--- src/rtl/mips_cpu_loadstore_unit_if.sv ---
// mips_cpu_loadstore_unit_if
// Bundles the CPU request/response handshake and the memory data port of the
// load/store unit.
//   req_*   : CPU request (valid/ready, write, size, signed, address, data)
//   resp_*  : response to CPU (valid/ready, readdata, error)
//   data_*  : word-aligned memory data port (address, read, write,
//             writedata, readdata)
// Modports:
//   slave  : the load/store unit
//   master : its environment (CPU execute stage plus the data memory)
interface mips_cpu_loadstore_unit_if;
    logic        req_valid;
    logic        req_ready;
    logic        req_write;
    logic [1:0]  req_size;
    logic        req_signed;
    logic [31:0] req_address;
    logic [31:0] req_writedata;

    logic        resp_valid;
    logic        resp_ready;
    logic [31:0] resp_readdata;
    logic        resp_error;

    logic [31:0] data_address;
    logic        data_read;
    logic        data_write;
    logic [31:0] data_writedata;
    logic [31:0] data_readdata;

    modport slave (
        input  req_valid, req_write, req_size, req_signed, req_address, req_writedata,
        input  resp_ready, data_readdata,
        output req_ready, resp_valid, resp_readdata, resp_error,
        output data_address, data_read, data_write, data_writedata
    );

    modport master (
        output req_valid, req_write, req_size, req_signed, req_address, req_writedata,
        output resp_ready, data_readdata,
        input  req_ready, resp_valid, resp_readdata, resp_error,
        input  data_address, data_read, data_write, data_writedata
    );
endinterface

--- src/rtl/mips_cpu_loadstore_unit.sv ---
// mips_cpu_loadstore_unit
// Converts byte/halfword/word load and store requests from the execute stage
// into word-aligned accesses on a memory data port without byte enables.
// Loads are lane-extracted and sign/zero-extended; sub-word stores are done
// as read-modify-write. Byte order is big-endian.
// Ports:
//   clk     : clock, all state on rising edge
//   reset_n : asynchronous active-low reset
//   bus     : mips_cpu_loadstore_unit_if.slave (request, response, data port)
// Parameter:
//   CHECK_ALIGN : 1 = misaligned half/word requests return an error without
//                 touching memory; 0 = offending low address bits are ignored
//
// state | meaning
// IDLE  | ready for a request; request fields captured on accept
// READ  | memory read strobe; word captured (load result or RMW source)
// WRITE | memory write strobe; full word or merged sub-word lane
// RESP  | response held until resp_ready
module mips_cpu_loadstore_unit #(
    parameter bit CHECK_ALIGN = 1'b1
) (
    input  logic clk,
    input  logic reset_n,
    mips_cpu_loadstore_unit_if.slave bus
);

    typedef enum logic [1:0] {
        IDLE  = 2'd0,
        READ  = 2'd1,
        WRITE = 2'd2,
        RESP  = 2'd3
    } state_t;

    state_t      state;
    state_t      state_next;

    logic        r_write;
    logic [1:0]  r_size;
    logic        r_signed;
    logic [31:0] r_address;
    logic [31:0] r_writedata;
    logic [31:0] r_word;
    logic [31:0] r_readdata;
    logic        r_error;

    logic        req_error;
    logic [7:0]  load_byte;
    logic [15:0] load_half;
    logic [31:0] load_value;
    logic [31:0] merged_word;
    logic [31:0] aligned_address;

    logic        req_ready;
    logic        resp_valid;
    logic [31:0] resp_readdata;
    logic        resp_error;
    logic [31:0] data_address;
    logic        data_read;
    logic        data_write;
    logic [31:0] data_writedata;

    assign aligned_address = {r_address[31:2], 2'b00};

    always_comb begin
        req_error = (bus.req_size == 2'b11);
        if (CHECK_ALIGN) begin
            if (bus.req_size == 2'b01 && bus.req_address[0])
                req_error = 1'b1;
            if (bus.req_size == 2'b10 && bus.req_address[1:0] != 2'b00)
                req_error = 1'b1;
        end
    end

    // Lane extraction from the live memory word during READ.
    always_comb begin
        load_byte = 8'h00;
        case (r_address[1:0])
            2'd0:    load_byte = bus.data_readdata[31:24];
            2'd1:    load_byte = bus.data_readdata[23:16];
            2'd2:    load_byte = bus.data_readdata[15:8];
            default: load_byte = bus.data_readdata[7:0];
        endcase
        load_half = r_address[1] ? bus.data_readdata[15:0] : bus.data_readdata[31:16];
        case (r_size)
            2'b00:   load_value = {{24{r_signed & load_byte[7]}}, load_byte};
            2'b01:   load_value = {{16{r_signed & load_half[15]}}, load_half};
            default: load_value = bus.data_readdata;
        endcase
    end

    // Store word: full word for SW, otherwise the captured word with one lane replaced.
    always_comb begin
        merged_word = r_word;
        case (r_size)
            2'b00: begin
                case (r_address[1:0])
                    2'd0:    merged_word[31:24] = r_writedata[7:0];
                    2'd1:    merged_word[23:16] = r_writedata[7:0];
                    2'd2:    merged_word[15:8]  = r_writedata[7:0];
                    default: merged_word[7:0]   = r_writedata[7:0];
                endcase
            end
            2'b01: begin
                if (r_address[1])
                    merged_word[15:0] = r_writedata[15:0];
                else
                    merged_word[31:16] = r_writedata[15:0];
            end
            default: merged_word = r_writedata;
        endcase
    end

    always_ff @(posedge clk or negedge reset_n) begin
        if (!reset_n)
            state <= IDLE;
        else
            state <= state_next;
    end

    always_comb begin
        state_next     = state;
        req_ready      = 1'b0;
        resp_valid     = 1'b0;
        resp_readdata  = 32'h0;
        resp_error     = 1'b0;
        data_address   = 32'h0;
        data_read      = 1'b0;
        data_write     = 1'b0;
        data_writedata = 32'h0;
        case (state)
            IDLE: begin
                req_ready = 1'b1;
                if (bus.req_valid) begin
                    if (req_error)
                        state_next = RESP;
                    else if (bus.req_write && bus.req_size == 2'b10)
                        state_next = WRITE;
                    else
                        state_next = READ;
                end
            end
            READ: begin
                data_read    = 1'b1;
                data_address = aligned_address;
                state_next   = r_write ? WRITE : RESP;
            end
            WRITE: begin
                data_write     = 1'b1;
                data_address   = aligned_address;
                data_writedata = merged_word;
                state_next     = RESP;
            end
            RESP: begin
                resp_valid    = 1'b1;
                resp_readdata = r_readdata;
                resp_error    = r_error;
                if (bus.resp_ready)
                    state_next = IDLE;
            end
            default: state_next = IDLE;
        endcase
    end

    always_ff @(posedge clk or negedge reset_n) begin
        if (!reset_n) begin
            r_write     <= 1'b0;
            r_size      <= 2'b00;
            r_signed    <= 1'b0;
            r_address   <= 32'h0;
            r_writedata <= 32'h0;
            r_word      <= 32'h0;
            r_readdata  <= 32'h0;
            r_error     <= 1'b0;
        end else begin
            case (state)
                IDLE: begin
                    if (bus.req_valid) begin
                        r_write     <= bus.req_write;
                        r_size      <= bus.req_size;
                        r_signed    <= bus.req_signed;
                        r_address   <= bus.req_address;
                        r_writedata <= bus.req_writedata;
                        r_word      <= 32'h0;
                        r_readdata  <= 32'h0;
                        r_error     <= req_error;
                    end
                end
                READ: begin
                    r_word <= bus.data_readdata;
                    if (!r_write)
                        r_readdata <= load_value;
                end
                default: ;
            endcase
        end
    end

    assign bus.req_ready      = req_ready;
    assign bus.resp_valid     = resp_valid;
    assign bus.resp_readdata  = resp_readdata;
    assign bus.resp_error     = resp_error;
    assign bus.data_address   = data_address;
    assign bus.data_read      = data_read;
    assign bus.data_write     = data_write;
    assign bus.data_writedata = data_writedata;

endmodule

--- src/flat_wrapper.sv ---
// flat-port wrapper written by rule: the top's interface ports become plain ports
module mips_cpu_loadstore_unit_flat 
#(
    parameter bit CHECK_ALIGN = 1'b1
)
  (clk, reset_n, bus_req_valid, bus_req_write, bus_req_size, bus_req_signed, bus_req_address, bus_req_writedata, bus_resp_ready, bus_data_readdata, bus_req_ready, bus_resp_valid, bus_resp_readdata, bus_resp_error, bus_data_address, bus_data_read, bus_data_write, bus_data_writedata);
  mips_cpu_loadstore_unit_if bus_i ();
  input  logic clk;
  input  logic reset_n;
  input wire logic [$bits(bus_i.req_valid)-1:0] bus_req_valid;
  input wire logic [$bits(bus_i.req_write)-1:0] bus_req_write;
  input wire logic [$bits(bus_i.req_size)-1:0] bus_req_size;
  input wire logic [$bits(bus_i.req_signed)-1:0] bus_req_signed;
  input wire logic [$bits(bus_i.req_address)-1:0] bus_req_address;
  input wire logic [$bits(bus_i.req_writedata)-1:0] bus_req_writedata;
  input wire logic [$bits(bus_i.resp_ready)-1:0] bus_resp_ready;
  input wire logic [$bits(bus_i.data_readdata)-1:0] bus_data_readdata;
  output wire logic [$bits(bus_i.req_ready)-1:0] bus_req_ready;
  output wire logic [$bits(bus_i.resp_valid)-1:0] bus_resp_valid;
  output wire logic [$bits(bus_i.resp_readdata)-1:0] bus_resp_readdata;
  output wire logic [$bits(bus_i.resp_error)-1:0] bus_resp_error;
  output wire logic [$bits(bus_i.data_address)-1:0] bus_data_address;
  output wire logic [$bits(bus_i.data_read)-1:0] bus_data_read;
  output wire logic [$bits(bus_i.data_write)-1:0] bus_data_write;
  output wire logic [$bits(bus_i.data_writedata)-1:0] bus_data_writedata;
  assign bus_i.req_valid = bus_req_valid;
  assign bus_i.req_write = bus_req_write;
  assign bus_i.req_size = bus_req_size;
  assign bus_i.req_signed = bus_req_signed;
  assign bus_i.req_address = bus_req_address;
  assign bus_i.req_writedata = bus_req_writedata;
  assign bus_i.resp_ready = bus_resp_ready;
  assign bus_i.data_readdata = bus_data_readdata;
  assign bus_req_ready = bus_i.req_ready;
  assign bus_resp_valid = bus_i.resp_valid;
  assign bus_resp_readdata = bus_i.resp_readdata;
  assign bus_resp_error = bus_i.resp_error;
  assign bus_data_address = bus_i.data_address;
  assign bus_data_read = bus_i.data_read;
  assign bus_data_write = bus_i.data_write;
  assign bus_data_writedata = bus_i.data_writedata;
  mips_cpu_loadstore_unit #(.CHECK_ALIGN(CHECK_ALIGN)) u_core (.clk(clk), .reset_n(reset_n), .bus(bus_i));
endmodule
--- config.mk ---
export PLATFORM = ihp-sg13g2
export DESIGN_NAME = mips_cpu_loadstore_unit_flat
export DESIGN_NICKNAME = d
export VERILOG_FILES = /design/src/rtl/mips_cpu_loadstore_unit_if.sv /design/src/rtl/mips_cpu_loadstore_unit.sv /design/src/flat_wrapper.sv
export SDC_FILE = /design/constraint.sdc
export NUM_CORES = 1
export LEC_CHECK = 0
export BUFFER_PORTS_ARGS = -buffer_cell sg13g2_buf_2
export CAP_MARGIN = 20
export CORE_MARGIN = 22
export CORE_UTILIZATION = 45
export CTS_BUF_LIST = sg13g2_buf_8 sg13g2_buf_16
export CTS_CLUSTER_SIZE = 6
export DETAILED_ROUTE_END_ITERATION = 12
export PLACE_DENSITY = 0.68
export SLEW_MARGIN = 5
export SYNTH_ARGS = -nofsm -noshare
export SYNTH_HDL_FRONTEND = slang
export SYNTH_SLANG_ARGS = --single-unit
--- constraint.sdc ---
create_clock -name clk -period 2.06 [get_ports clk]
set_input_delay 0.206 -clock clk [delete_from_list [all_inputs] [get_ports clk]]
set_output_delay 0.206 -clock clk [all_outputs]
set_load 0.03 [all_outputs]
--- ihp-sg13g2_excerpts/config.mk ---
# Excerpt of ihp-sg13g2/config.mk
# The design's config.mk overrides what is set with ?=.
export DONT_USE_CELLS += \
sg13g2_lgcp_1 \
sg13g2_sighold \
sg13g2_slgcp_1 \
sg13g2_dfrbp_2
export IO_PLACER_V ?= Metal2
export IO_PLACER_H ?= Metal3
export MIN_ROUTING_LAYER    ?= Metal2
export MAX_ROUTING_LAYER    ?= Metal5
--- ihp-sg13g2_excerpts/tech.lef ---
# Excerpt of ihp-sg13g2/lef/sg13g2_tech.lef
LAYER Metal1
  TYPE ROUTING ;
  DIRECTION HORIZONTAL ;
  PITCH 0.42 ;
  WIDTH 0.16 ;
END Metal1
LAYER Metal2
  TYPE ROUTING ;
  DIRECTION VERTICAL ;
  PITCH 0.48 ;
  WIDTH 0.20 ;
END Metal2
LAYER Metal3
  TYPE ROUTING ;
  DIRECTION HORIZONTAL ;
  PITCH 0.42 ;
  WIDTH 0.20 ;
END Metal3
LAYER Metal4
  TYPE ROUTING ;
  DIRECTION VERTICAL ;
  PITCH 0.48 ;
  WIDTH 0.20 ;
END Metal4
LAYER Metal5
  TYPE ROUTING ;
  DIRECTION HORIZONTAL ;
  PITCH 0.42 ;
  WIDTH 0.20 ;
END Metal5
# Excerpt of ihp-sg13g2/lef/sg13g2_stdcell.lef
SITE CoreSite
  CLASS CORE ;
  SIZE 0.48 BY 3.78 ;
END CoreSite
--- ihp-sg13g2_excerpts/setRC.tcl ---
# Excerpt of ihp-sg13g2/setRC.tcl
# Resistance in kohm and capacitance in pF, per um of wire. Final timing uses extracted values instead.
set_layer_rc -layer Metal2 -resistance 2.53519E-03 -capacitance 1.69121E-04
set_layer_rc -layer Metal3 -resistance 1.54329E-03 -capacitance 1.82832E-04
set_layer_rc -layer Metal4 -resistance 6.31424E-04 -capacitance 1.66454E-04
set_layer_rc -layer Metal5 -resistance 6.84051E-04 -capacitance 8.57431E-05
set_wire_rc -signal -resistance 2.07259E-03 -capacitance 1.73072E-04
set_wire_rc -clock -resistance 2.48603E-03 -capacitance 1.44812E-04
--- ihp-sg13g2_excerpts/cells.lib ---
/* An excerpt, not the whole library; the values are those that the flow read. It holds, for a
   selection of cell families, the type with the most instances after synthesis of the first run. It
   also covers part of the worst setup path after synthesis of the first run. Delay tables are given
   for some arcs of that path. Of an arc's conditions, only those that set its delay on the path are
   kept. Everything else is left out. */
/* ihp-sg13g2/lib/sg13g2_stdcell_typ_1p20V_25C.lib */
library (sg13g2_stdcell_typ_1p20V_25C) {
  delay_model : table_lookup;
  capacitive_load_unit (1,pf);
  leakage_power_unit : "1pW";
  time_unit : "1ns";
  voltage_unit : "1V";
  nom_temperature : 25;
  nom_voltage : 1.2;
  operating_conditions (sg13g2_stdcell_typ_1p20V_25C) {
    process : 1;
    temperature : 25;
    voltage : 1.2;
  }
  lu_table_template (TIMING_DELAY_7x7ds1) {
    variable_1 : input_net_transition;
    variable_2 : total_output_net_capacitance;
  }
  cell (sg13g2_a221oi_1) {
    area : 14.5152;
    pin (Y) {
      direction : "output";
      function : "!((A1*A2)+(B1*B2)+C1)";
      timing () {
        related_pin : "A1";
        timing_sense : negative_unate;
        timing_type : combinational;
        when : "(A2 * !B1 * !B2 * !C1)";
        cell_fall (TIMING_DELAY_7x7ds1) {
          index_1 ("0.0186, 0.0966, 0.174, 0.3294, 0.6408, 1.263, 2.5074");
          index_2 ("0.001, 0.0234, 0.039, 0.0648, 0.108, 0.18, 0.3");
          values ( \
            "0.0513112, 0.151401, 0.216943, 0.323935, 0.502083, 0.797444, 1.28912", \
            "0.0874307, 0.193523, 0.25923, 0.36619, 0.54412, 0.839857, 1.33134", \
            "0.111719, 0.232021, 0.300224, 0.408135, 0.586031, 0.881494, 1.37388", \
            "0.147314, 0.294523, 0.372509, 0.488092, 0.669152, 0.964636, 1.45568", \
            "0.197578, 0.389442, 0.485829, 0.623048, 0.824796, 1.13196, 1.62447", \
            "0.264848, 0.524419, 0.650969, 0.827479, 1.07415, 1.42764, 1.95458", \
            "0.351872, 0.70733, 0.880998, 1.11602, 1.44133, 1.88687, 2.51316" \
          );
        }
      }
    }
    pin (A1) {
      direction : "input";
      capacitance : 0.00296655;
    }
    pin (A2) {
      direction : "input";
      capacitance : 0.00300247;
    }
    pin (B1) {
      direction : "input";
      capacitance : 0.00292453;
    }
    pin (B2) {
      direction : "input";
      capacitance : 0.00302059;
    }
    pin (C1) {
      direction : "input";
      capacitance : 0.0028559;
    }
  }
  cell (sg13g2_a22oi_1) {
    area : 10.8486;
    cell_leakage_power : 138.865;
    pin (Y) {
      direction : "output";
      function : "!((A1*A2)+(B1*B2))";
    }
    pin (A1) {
      direction : "input";
      capacitance : 0.00310361;
    }
    pin (A2) {
      direction : "input";
      capacitance : 0.00309569;
    }
    pin (B1) {
      direction : "input";
      capacitance : 0.00303787;
    }
    pin (B2) {
      direction : "input";
      capacitance : 0.00301539;
    }
  }
  cell (sg13g2_and2_1) {
    area : 9.072;
    cell_leakage_power : 137.61;
    pin (X) {
      direction : "output";
      function : "(A*B)";
    }
    pin (A) {
      direction : "input";
      capacitance : 0.00254256;
    }
    pin (B) {
      direction : "input";
      capacitance : 0.00253612;
    }
  }
  cell (sg13g2_buf_2) {
    area : 9.072;
    pin (X) {
      direction : "output";
      function : "A";
      timing () {
        related_pin : "A";
        timing_sense : positive_unate;
        timing_type : combinational;
        cell_rise (TIMING_DELAY_7x7ds1) {
          index_1 ("0.0186, 0.0966, 0.174, 0.3294, 0.6408, 1.263, 2.5074");
          index_2 ("0.001, 0.0468, 0.078, 0.1296, 0.216, 0.36, 0.6");
          values ( \
            "0.0560683, 0.126202, 0.169967, 0.241918, 0.362315, 0.562233, 0.895548", \
            "0.0935084, 0.164723, 0.20844, 0.280341, 0.400506, 0.601202, 0.934418", \
            "0.117733, 0.190429, 0.234213, 0.306203, 0.42641, 0.626761, 0.960431", \
            "0.152792, 0.229717, 0.272788, 0.344359, 0.46425, 0.664215, 0.997503", \
            "0.200937, 0.287749, 0.330368, 0.401223, 0.520785, 0.719891, 1.05289", \
            "0.26609, 0.368462, 0.411913, 0.48229, 0.601108, 0.800279, 1.13212", \
            "0.354724, 0.48041, 0.528316, 0.600564, 0.719995, 0.917843, 1.24889" \
          );
        }
      }
    }
    pin (A) {
      direction : "input";
      capacitance : 0.00261926;
    }
  }
  cell (sg13g2_dfrbpq_1) {
    area : 48.9888;
    cell_leakage_power : 510.516;
    pin (Q) {
      direction : "output";
      function : "IQ";
      timing () {
        related_pin : "CLK";
        timing_sense : non_unate;
        timing_type : rising_edge;
        cell_rise (TIMING_DELAY_7x7ds1) {
          index_1 ("0.0186, 0.0966, 0.174, 0.3294, 0.6408, 1.263, 2.5074");
          index_2 ("0.001, 0.0234, 0.039, 0.0648, 0.108, 0.18, 0.3");
          values ( \
            "0.156312, 0.221556, 0.264872, 0.336742, 0.456284, 0.655461, 0.98727", \
            "0.193883, 0.259702, 0.303134, 0.374646, 0.494267, 0.693571, 1.02603", \
            "0.219552, 0.28525, 0.328671, 0.400172, 0.519756, 0.718981, 1.05283", \
            "0.258003, 0.323679, 0.367198, 0.438686, 0.558207, 0.75734, 1.0894", \
            "0.313349, 0.378983, 0.422406, 0.494019, 0.613563, 0.812697, 1.14462", \
            "0.389671, 0.455303, 0.498808, 0.570266, 0.689911, 0.889149, 1.22102", \
            "0.492522, 0.55849, 0.601935, 0.673454, 0.793027, 0.992345, 1.32417" \
          );
        }
      }
    }
    pin (CLK) {
      direction : "input";
      capacitance : 0.00276968;
    }
    pin (D) {
      direction : "input";
      capacitance : 0.00141962;
    }
    pin (RESET_B) {
      direction : "input";
      capacitance : 0.00508666;
    }
    ff (IQ,IQN) {
      clear : "RESET_B'";
      clocked_on : "CLK";
      next_state : "D";
    }
  }
  cell (sg13g2_inv_1) {
    area : 5.4432;
    cell_leakage_power : 63.0032;
    pin (Y) {
      direction : "output";
      function : "!(A)";
    }
    pin (A) {
      direction : "input";
      capacitance : 0.00286745;
    }
  }
  cell (sg13g2_mux2_1) {
    area : 18.144;
    cell_leakage_power : 246.339;
    pin (X) {
      direction : "output";
      function : "(!S*A0)+(S*A1)";
    }
    pin (A0) {
      direction : "input";
      capacitance : 0.00278055;
    }
    pin (A1) {
      direction : "input";
      capacitance : 0.00288461;
    }
    pin (S) {
      direction : "input";
      capacitance : 0.00505031;
    }
  }
}
======== Word-level counts from Yosys, hierarchy flattened ========
Cells that the tools add are included.
word-level totals
  bits in registers ....................... 135
  input bits .............................. 104
  output and inout bits ................... 101
  logic and storage cells ................. 67
operators by class
  equality and inequality tests ........... 12
  muxes and demuxes ....................... 30
  bitwise logic cells ..................... 2
  reduce and logical (&&, ||, !) cells .... 14
operators by type and width
  kind                  number
  $pmux W32 S2          4
  $mux W32              5
  $mux W16              3
  $mux W8               4
  $pmux W8 S3           1
  $eq A2 B2 Y1 const B  5
  $eq A2 B1 Y1 const B  4
  $mux W1               8
  $mux W2               4
  $pmux W2 S4           1
  $logic_not A2 Y1      3
  $ne A2 B2 Y1 const B  3
  $reduce_and A2 Y1     3
  $reduce_bool A2 Y1    2
  $logic_and A1 B1 Y1   3
  $reduce_and A3 Y1     1
  $reduce_or A3 Y1      1
  $and A1 B1 Y1         2
  $reduce_or A2 Y1      1

======== Depth between registers and ports, before layout ========
Gate-level depths: netlist of the first run.
  word-level depth ........................ 7
  gate-level depth with buffers ........... 8
  gate-level depth less buffers ........... 4

======== Worst setup path before layout of the first run ========
Ideal clock, no wire load.
  kind .................................... register to output
  from .................................... reg u_core.r_address[1]
  to ...................................... out bus_data_writedata[31]
  arrival time ............................ 1.034 ns
  data required time ...................... 1.854 ns
  setup slack ............................. 0.820 ns
  cell stages (with the launch flop) ...... 6
  buffers on the path ..................... 3
  cells stage by stage .................... dfrbpq_1 > buf_4 > buf_4 > buf_2 > a221oi_1 > a221oi_1
on the way
  longest elaborated chain between the ends .. 4
  elaborated cells on any way between the ends .. 5
  classes of those cells .................. mux (4); reduce/logical (1)
ends and longest elaborated chain
  element                 line                            text
  from (decl)             mips_cpu_loadstore_unit.sv:40   logic [31:0] r_address;
  from (signal assigned)  mips_cpu_loadstore_unit.sv:181  r_address <= bus.req_address;
  $logic_not A2 Y1        mips_cpu_loadstore_unit.sv:96   case (r_address[1:0])
  $mux W8                 mips_cpu_loadstore_unit.sv:96
  $pmux W32 S2 (*)        mips_cpu_loadstore_unit.sv:94   case (r_size)
  $mux W32 (*)            mips_cpu_loadstore_unit.sv:130  case (state)
  to (decl)               flat_wrapper.sv:25              output wire logic [$bits(bus_i.data_writedata)-1:0] bus_data_writedata;
Every way passes the cells marked *; elsewhere a longest branch is shown, timed or not.

======== Final worst setup path of the first run ========
  from .................................... reg u_core.state[0]
  to ...................................... out bus_data_writedata[2]
on the way
  longest elaborated chain between the ends .. 2
ends and longest elaborated chain
  element                 line                            text
  from (decl)             mips_cpu_loadstore_unit.sv:34   state_t state;
  from (signal assigned)  mips_cpu_loadstore_unit.sv:117  state <= state_next;
  $eq A2 B2 Y1            mips_cpu_loadstore_unit.sv:130
  $mux W32                mips_cpu_loadstore_unit.sv:130
No other way between the ends.

======== Cells and area after synthesis of the first run, for the excerpt's cell types ========
instances and area
  library cell      number  total area (sq um)
  dfrbpq_1          135     6613.5
  mux2_1            77      1397.1
  and2_1            76      689.5
  a22oi_1           75      813.6
  inv_1             63      342.9
  a221oi_1          25      362.9
  buf_2             18      163.3
  other types (26)  227     2133.7
  all cells         696     12516.5

======== Worst setup path after synthesis of the first run, arc by arc ========
Ideal clock, no wire load.
launch
  kind .................................... register to output
  clock arrival at the launching flip-flop .. 0.0000 ns
arc by arc
  library cell  timing arc  edges         input transition (ns)  load (pF)  cell delay (ns)
  dfrbpq_1      CLK -> Q    rise -> rise  0.0000                 0.0140     0.1852
  buf_4         A -> X      rise -> rise  0.0672                 0.0434     0.1318
  buf_4         A -> X      rise -> rise  0.0607                 0.0357     0.1219
  buf_2         A -> X      rise -> rise  0.0533                 0.0322     0.1209
  a221oi_1      A1 -> Y     rise -> fall  0.0764                 0.0030     0.0872
  a221oi_1      B2 -> Y     fall -> rise  0.0738                 0.0300     0.3868
end of the path
  arrival time ............................ 1.0338 ns
  data required time ...................... 1.8540 ns
  setup slack ............................. 0.8202 ns

==> flow_metrics.tcl, run 1 <==
set metrics [dict create \
    status "complete, but fails checks" \
    violations "max-fanout violations" \
    drv_cap 0 \
    gp_congestion 0.602 \
    drc 0 \
    gr-usage-metal2_pct 22.1 \
    skew_ns 0.0174 \
    postCtsSetupRepairBufs 0 \
    drtIter0Drc 324 \
    hold_depth 2 \
    nNetsFinal 1125 \
    grt.busiest_layer "Metal2" \
    drt_first_pass_iters 4 \
    hold_violations 0 \
    timing.rr.start "u_core.state[0]" \
    synth_area_sq_um 12500 \
    start_util_pct 46.2 \
    use_metal4_pct 0.309 \
    synth.distinct_cells 33 \
    drv_fanout 1 \
    crit_path_frequent_cell "buf_1" \
    worstMarginPinSlew_ns 0.465 \
    drive_above_1_share_pct 25.6 \
    synthFlopType "dfrbpq_1" \
    worstHoldStart "bus_req_address[26]" \
    use_metal3_pct 15.9 \
    grt_setup_unrepaired "false" \
    cts_tree "built" \
    die_width_um 211 \
    dpl.hpwl_um 25000 \
    timing.rr.end "u_core.r_word[20]" \
    avgRoutedWirePerCell_um 31.2 \
    synth-warning-count 1 \
    crit_buf_inv 5 \
    hold_path_class "input port to flip-flop" \
    min_period_ns 1.88 \
    r2r_setup_slack_ns 0.54 \
    ys_seq_area_share_pct 52.8 \
    crit_family "buffers and inverters" \
    min_to "u_core.r_address[26]" \
    antenna_found_initial 0 \
    ir_worst_vdd_mv 11.5 \
    io_buffer_count 202 \
    wirelength_um 32000 \
    crit_slowest_cell "buf_1" \
    cts_max_path_buffers 3 \
    die_h_um 211 \
    fin_tns_setup_ns 0 \
    tapCellCount 0 \
    wl_metal4_um 926 \
    wl_metal2_um 16100 \
    grt_pass1_vias 6341 \
    h-tree-depth 5 \
    cts_buffers 49 \
    ant_nets 0 \
    crit_fanout 8 \
    stdcell_area_sq_um 16700 \
    arrival_ns 1.67 \
    synthCells 696 \
    clkTransAtPathRegs_ns 0.03 \
    fmax_mhz 532 \
    r2r_cells 8 \
    grt_max_degree 17 \
    via_count 6167 \
    root_buffer "buf_8" \
    slowest_delay_ns 0.21 \
    postCtsHoldBufs 0 \
    end_kind "output port" \
    grt_overflow 0 \
    relSlewSlack_pct 81.5 \
    diodes 0 \
    wl_metal3_um 15000 \
    drv_slew 0 \
    power.leakage_nw 791 \
    fill_cells 1361 \
    insertion_delay_ns 0.38 \
    vias_per_cell 6.01 \
    synth.avg_cell_area_sq_um 18.0 \
    setup_viol 0 \
    powerDensity_nw_per_um2 822 \
    finalCritPeriodShare_pct 91.3 \
    path_cells "buf_1 -> nand2b_1 -> buf_1 -> buf_1 -> buf_1 -> a21oi_1 -> buf_2" \
    core_area_sq_um 27100 \
    cts_resized 0 \
    worstPathRequired_ns 1.85 \
    io-pin-count 205 \
    grt_pass1_wl_um 46600 \
    crit_type "flip-flop to output port" \
    num_rows 43 \
    area_growth_pct 33.1 \
    fin_ws_ns 0.179 \
    place_ws_ns 0.565 \
    grt.total_usage_pct 9.40 \
    crit_cells 7 \
    synth-seq-cells 135 \
    dpl_cell_area_sq_um 14400 \
    dieArea_sq_um 44400 \
    cp-start-kind "flip-flop" \
    clkSinkCount 135 \
]
==> flip-flops by register name, indices dropped and copies added (netlist names) <==
name	flops
u_core.r_error	1
u_core.state	2
u_core.r_write	1
u_core.r_signed	1
u_core.r_readdata	32
u_core.r_writedata	32
u_core.r_address	32
u_core.r_word	32
u_core.r_size	2
==> layout make-up <==
type                       instances  area, sq um  share of cell area (%)
clock buffer                      49         1500                    9.03
clock inverter                     7         38.1                   0.229
inverter                          63          343                    2.06
multi-input combinational        433         4930                    29.6
sequential                       135         6610                    39.7
tie                                2         14.5                  0.0871
timing repair buffer             337         3220                    19.3
==> cell families after synthesis <==
group,after synthesis,synth area share [%]
AO/OA/AOI/OAI,163,14.2
buffers and inverters,127,7.74
flip-flops,135,52.8
multiplexers,78,11.5
other,1,0.0580
AND/OR/NAND/NOR,192,13.7
==> per-layer routing <==
metal | part of all wire [%] | vias to the layer above
Metal3 | 47 | 132
Metal4 | 2.9 | 0
Metal5 | 0 | -
Metal1 | - | 3213
Metal2 | 50 | 2822
==> cell usage in the layout (no fill, tap or decap), drive strengths merged <==
| cell type | instances |
|---|---|
| a221oi | 25 |
| dfrbpq | 135 |
| nor2b | 5 |
| nor3 | 5 |
| or2 | 11 |
| nor2 | 11 |
| o21ai | 14 |
| and3 | 1 |
| tielo | 2 |
| nand2b | 6 |
| and2 | 76 |
| nand3b | 1 |
| or4 | 6 |
| nor4 | 1 |
| nand4 | 6 |
| inv | 70 |
| a22oi | 75 |
| nand2 | 47 |
| nand3 | 15 |
| a21o | 4 |
| mux4 | 1 |
| or3 | 1 |
| mux2 | 77 |
| a21oi | 45 |
| buf | 344 |
| dlygate4sd3 | 42 |
==> worst max-delay path by stage <==
stage | end | from | slack (ns)
floorplan | bus_data_writedata[31] | u_core.r_address[1] | 0.82
global placement | bus_data_writedata[7] | u_core.state[0] | 0.60
detailed placement | bus_data_writedata[4] | u_core.state[0] | 0.56
CTS | bus_data_writedata[6] | u_core.state[0] | 0.18
global route | bus_data_writedata[3] | u_core.state[0] | 0.01
finish | bus_data_writedata[2] | u_core.state[0] | 0.18
==> power breakdown <==
part           switching (mW)  internal (mW)
Sequential              0.596           5.29
Combinational            2.65           1.89
Clock                   0.962           2.31
==> worst register-to-register path, stage by stage, from the launching register on <==
cell	delay (ns)
dfrbpq_1	0.20
buf_1	0.15
nor2b_2	0.21
buf_1	0.20
buf_1	0.17
buf_1	0.17
buf_1	0.18
a22oi_1	0.10
inv_1	0.04
==> through the flow <==
stage                     hold WS [ns]  std cells  utilization, %  power (mW)
after floorplan                  0.262        697               -        8.92
after global placement           0.275        928            53.3        10.3
after detailed placement         0.275        928            53.3        10.4
after CTS                      0.00320        984            59.0        13.7
after global routing          0.000425       1026            61.5        14.4
final                           0.0272       1026            61.5        13.7
==> cell usage after synthesis, types with 11 or more instances <==
cell type	number	area, sq um
a21oi_1	43	390
a221oi_1	25	363
a22oi_1	75	814
and2_1	76	689
buf_1	32	232
buf_2	18	163
buf_4	11	160
dfrbpq_1	135	6610
inv_1	63	343
mux2_1	77	1400
nand2_1	46	334
nand3_1	15	136
o21ai_1	14	127
or2_1	11	99.8
No activity file was read; power rests on OpenSTA's default activity.
==> run 2, diff against run 1 <==
RECOVER_POWER = 25   (was unset)
==> flow_metrics.tcl, run 2 (synthesis results as in run 1) <==
set metrics [dict create \
    io_buffer_count 202 \
    cp-start-kind "flip-flop" \
    wl_metal3_um 15000 \
    p_total_mw 13.7 \
    fill_cells 1361 \
    via_count 6169 \
    vias_per_cell 6.01 \
    arrival_ns 1.68 \
    postCtsSetupRepairBufs 0 \
    clkSinkCount 135 \
    final_common_cell "buf_2" \
    postCtsHoldBufs 0 \
    cts_max_path_buffers 3 \
    hold_violations 0 \
    grt_pass1_wl_um 46600 \
    most-common-layout-cells "203 x buf_2, 135 x dfrbpq_1, 91 x buf_1" \
    dpl_cell_area_sq_um 14400 \
    gp_congestion 0.602 \
    worstMarginPinSlew_ns 0.456 \
    stdcell_area_sq_um 16700 \
    die_width_um 211 \
    crit_fanout 8 \
    worstPathRequired_ns 1.85 \
    ant_nets 0 \
    grt_overflow 0 \
    grt_setup_unrepaired "false" \
    antenna_found_initial 0 \
    relSlewSlack_pct 81.8 \
    cts_buffers 49 \
    clkTransAtPathRegs_ns 0.03 \
    status "complete, but fails checks" \
    cts_resized 0 \
    h-tree-depth 5 \
    drt_first_pass_iters 4 \
    area_growth_pct 33.0 \
    grt_pass1_vias 6341 \
    start_util_pct 46.2 \
    dieArea_sq_um 44400 \
    num_rows 43 \
    fin_tns_setup_ns 0 \
    drv_fanout 1 \
    place_ws_ns 0.565 \
    root_buffer "buf_8" \
    grt.total_usage_pct 9.40 \
    power.leakage_nw 791 \
    skew_ns 0.0175 \
    r2r_cells 8 \
    nNetsFinal 1125 \
    wl_metal2_um 16100 \
    tapCellCount 0 \
    violations "max-fanout violations" \
    crit_type "flip-flop to output port" \
    hold_depth 2 \
    die_h_um 211 \
    fmax_mhz 532 \
    fin_ws_ns 0.179 \
    drive_above_1_share_pct 25.4 \
    drtIter0Drc 324 \
    end_kind "output port" \
    core_area_sq_um 27100 \
    insertion_delay_ns 0.38 \
    drv_cap 0 \
    setup_viol 0 \
    drv_slew 0 \
    hold_path_class "input port to flip-flop" \
    drc 0 \
    wirelength_um 32000 \
    min_period_ns 1.88 \
    avgRoutedWirePerCell_um 31.2 \
    place_inst 928 \
    dpl.hpwl_um 25000 \
    wl_metal4_um 883 \
    fin_cells 1026 \
    cts_tree "built" \
    ir_worst_vdd_mv 16.3 \
    diodes 0 \
    finalCritPeriodShare_pct 91.3 \
    powerDensity_nw_per_um2 823 \
    grt_max_degree 17 \
    io-pin-count 205 \
]
## run 2: metal layers
layer / vias to the layer above / track usage [%] / part of all wire (%)
Metal1: 3213 / - / -
Metal2: 2819 / 22.1 / 50
Metal3: 137 / 15.9 / 47
Metal4: 0 / 0.309 / 2.8
Metal5: - / 0 / 0
## run 2: critical path, stage by stage (launching register included)
cell,delay (ns)
dfrbpq_1,0.20
buf_1,0.15
nand2b_1,0.17
buf_1,0.20
buf_1,0.21
buf_1,0.19
a21oi_1,0.06
buf_2,0.12
## run 2: layout make-up
type                            count  area [sq um]  area share (%)
Tie cell                            2          14.5          0.0872
Multi-Input combinational cell    433          4930            29.6
Inverter                           63           343            2.06
Timing Repair Buffer              337          3210            19.3
Clock buffer                       49          1500            9.03
Clock inverter                      7          38.1           0.229
Sequential cell                   135          6610            39.7
## run 2: power breakdown
group / switching (mW) / internal, mW
clock network: 0.965 / 2.31
logic: 2.65 / 1.89
registers: 0.597 / 5.29
total: 4.21 / 9.49
## run 2: path summary, 6_finish.rpt
path / to / slack (ns) / from
setup / recovery: bus_data_writedata[2] / 0.18 / u_core.state[0]
hold / removal: u_core.r_address[26] / 0.03 / bus_req_address[26]
setup reg to reg: u_core.r_word[20] / 0.54 / u_core.state[0]
hold reg to reg: u_core.r_readdata[4] / 0.28 / u_core.r_readdata[4]
max in group asynchronous: u_core.r_readdata[23] / 1.22 / reset_n
min in group asynchronous: u_core.r_writedata[26] / 0.26 / reset_n
## run 2: through the flow
stage / hold WS (ns) / util, %
floorplan: 0.262 / -
detailed placement: 0.275 / 53.3
global route: 0.000425 / 61.5
CTS: 0.00320 / 59.0
global placement: 0.275 / 53.3
finish: 0.0274 / 61.5
==> run 3, diff against run 2 <==
CELL_PAD_IN_SITES_DETAIL_PLACEMENT = 1   (was unset)
CELL_PAD_IN_SITES_GLOBAL_PLACEMENT = 2   (was unset)
CORE_ASPECT_RATIO = 0.5   (was unset)
CORE_UTILIZATION = 38   (was 45)
PLACE_DENSITY = 0.85   (was 0.68)
==> flow_metrics.tcl, run 3 (synthesis results as in run 1) <==
set metrics [dict create \
    seq_power_share_pct 42.8 \
    hold_violations 0 \
    io_buffer_count 202 \
    drt_first_pass_iters 4 \
    fin_ws_ns 0.195 \
    fmax_mhz 536 \
    hold_path_class "input port to flip-flop" \
    powerDensity_nw_per_um2 864 \
    ant_nets 0 \
    grt.total_usage_pct 8.72 \
    drv_cap 0 \
    dpl_cell_area_sq_um 14400 \
    drive_above_1_share_pct 26.4 \
    postCtsHoldBufs 0 \
    crit_buf_inv 3 \
    setup_viol 0 \
    multi_input_area_sq_um 4930 \
    via_count 6148 \
    antenna_found_initial 0 \
    grt_overflow 0 \
    switching_share_pct 31.5 \
    wirelength_um 34600 \
    clkSinkCount 135 \
    start_util_pct 39.2 \
    gp_congestion 0.516 \
    worstMarginPinSlew_ns 0.535 \
    power.leakage_nw 1030 \
    stdcell_area_sq_um 16000 \
    core_area_sq_um 32000 \
    nNetsFinal 1083 \
    clkTransAtPathRegs_ns 0.03 \
    die_width_um 301 \
    combPwrFrac_pct 33.3 \
    root_buffer "buf_8" \
    crit_family "simple AND/OR/NAND/NOR gates" \
    violations "max-fanout violations" \
    fin_tns_setup_ns 0 \
    final_common_cell "buf_2" \
    most-common-layout-cells "203 x buf_2, 135 x dfrbpq_1, 92 x buf_1" \
    avgRoutedWirePerCell_um 35.2 \
    cts_tree "built" \
    drtIter0Drc 268 \
    ir_worst_vdd_mv 28.8 \
    drc 0 \
    insertion_delay_ns 0.37 \
    dieArea_sq_um 51800 \
    drv_slew 0 \
    crit_fanout 8 \
    internal_power_mw 9.44 \
    arrival_ns 1.66 \
    slowest_delay_ns 0.25 \
    fill_cells 2113 \
    p_sw_mw 4.34 \
    cp-start-kind "flip-flop" \
    cts_buffers 49 \
    die_h_um 172 \
    seq_area_sq_um 6610 \
    relSlewSlack_pct 78.7 \
    finalCritPeriodShare_pct 90.5 \
    grt_pass1_wl_um 51000 \
    min_period_ns 1.87 \
    diodes 0 \
    grt_setup_unrepaired "false" \
    status "complete, but fails checks" \
    grt_pass1_vias 6710 \
    worstPathRequired_ns 1.85 \
    crit_slowest_cell "dfrbpq_1" \
    io-pin-count 205 \
    p_total_mw 13.8 \
    end_kind "output port" \
    area_growth_pct 27.4 \
    grt_max_degree 17 \
    tapCellCount 0 \
    drv_fanout 1 \
    vias_per_cell 6.25 \
    cts_max_path_buffers 3 \
    h-tree-depth 5 \
    crit_type "flip-flop to output port" \
    power_frac_clock_pct 23.9 \
    skew_ns 0.00537 \
    num_rows 33 \
    place_ws_ns 0.558 \
    dpl.hpwl_um 27800 \
    cts_resized 0 \
    path_cells "nand2b_1 -> nand2b_1 -> buf_1 -> buf_1 -> and2_1 -> buf_2" \
    postCtsSetupRepairBufs 0 \
]
## run 3: per-layer routing
layer	GRT usage, %	vias up	wire length [um]
Metal1	-	3106	-
Metal2	22.7	2882	19300
Metal3	12.9	144	14100
Metal4	0.335	16	1000
Metal5	0.172	-	195
## run 3: through the flow
step | hold slack [ns] | instances | util, %
after floorplan | 0.262 | 697 | -
after global placement | 0.279 | 928 | 45.1
after detailed placement | 0.279 | 928 | 45.1
after CTS | 0.0107 | 984 | 49.9
after global routing | 0.00521 | 984 | 49.9
final | 0.0325 | 984 | 49.9
## run 3: worst paths after layout
kind	depth (start not counted)	slack [ns]	endpoint	start
worst max-delay path	6	0.19	bus_data_address[29]	u_core.state[1]
worst min-delay path	2	0.03	u_core.r_address[17]	bus_req_address[17]
worst max register to register	7	0.54	u_core.r_readdata[20]	u_core.r_address[1]
worst min register to register	2	0.29	u_core.r_readdata[5]	u_core.r_readdata[5]
max in group asynchronous	4	1.16	u_core.r_address[21]	reset_n
min in group asynchronous	1	0.15	u_core.r_writedata[27]	reset_n
## run 3: layout make-up
cell class                 instances  share of cell area [%]
sequential                       135                    41.5
multi-input combinational        433                    30.9
timing repair buffer             295                    15.7
clock buffer                      49                    9.43
inverter                          63                    2.15
clock inverter                     7                   0.239
tie                                2                  0.0910
## run 3: power groups by stage
stage	Clock (mW)	Sequential [mW]	Combinational, mW
after floorplan	0	5.62	3.30
after global placement	0	5.91	4.47
after detailed placement	0	5.93	4.59
after CTS	3.31	5.92	4.62
after global routing	3.43	6.01	5.02
final	3.29	5.90	4.59
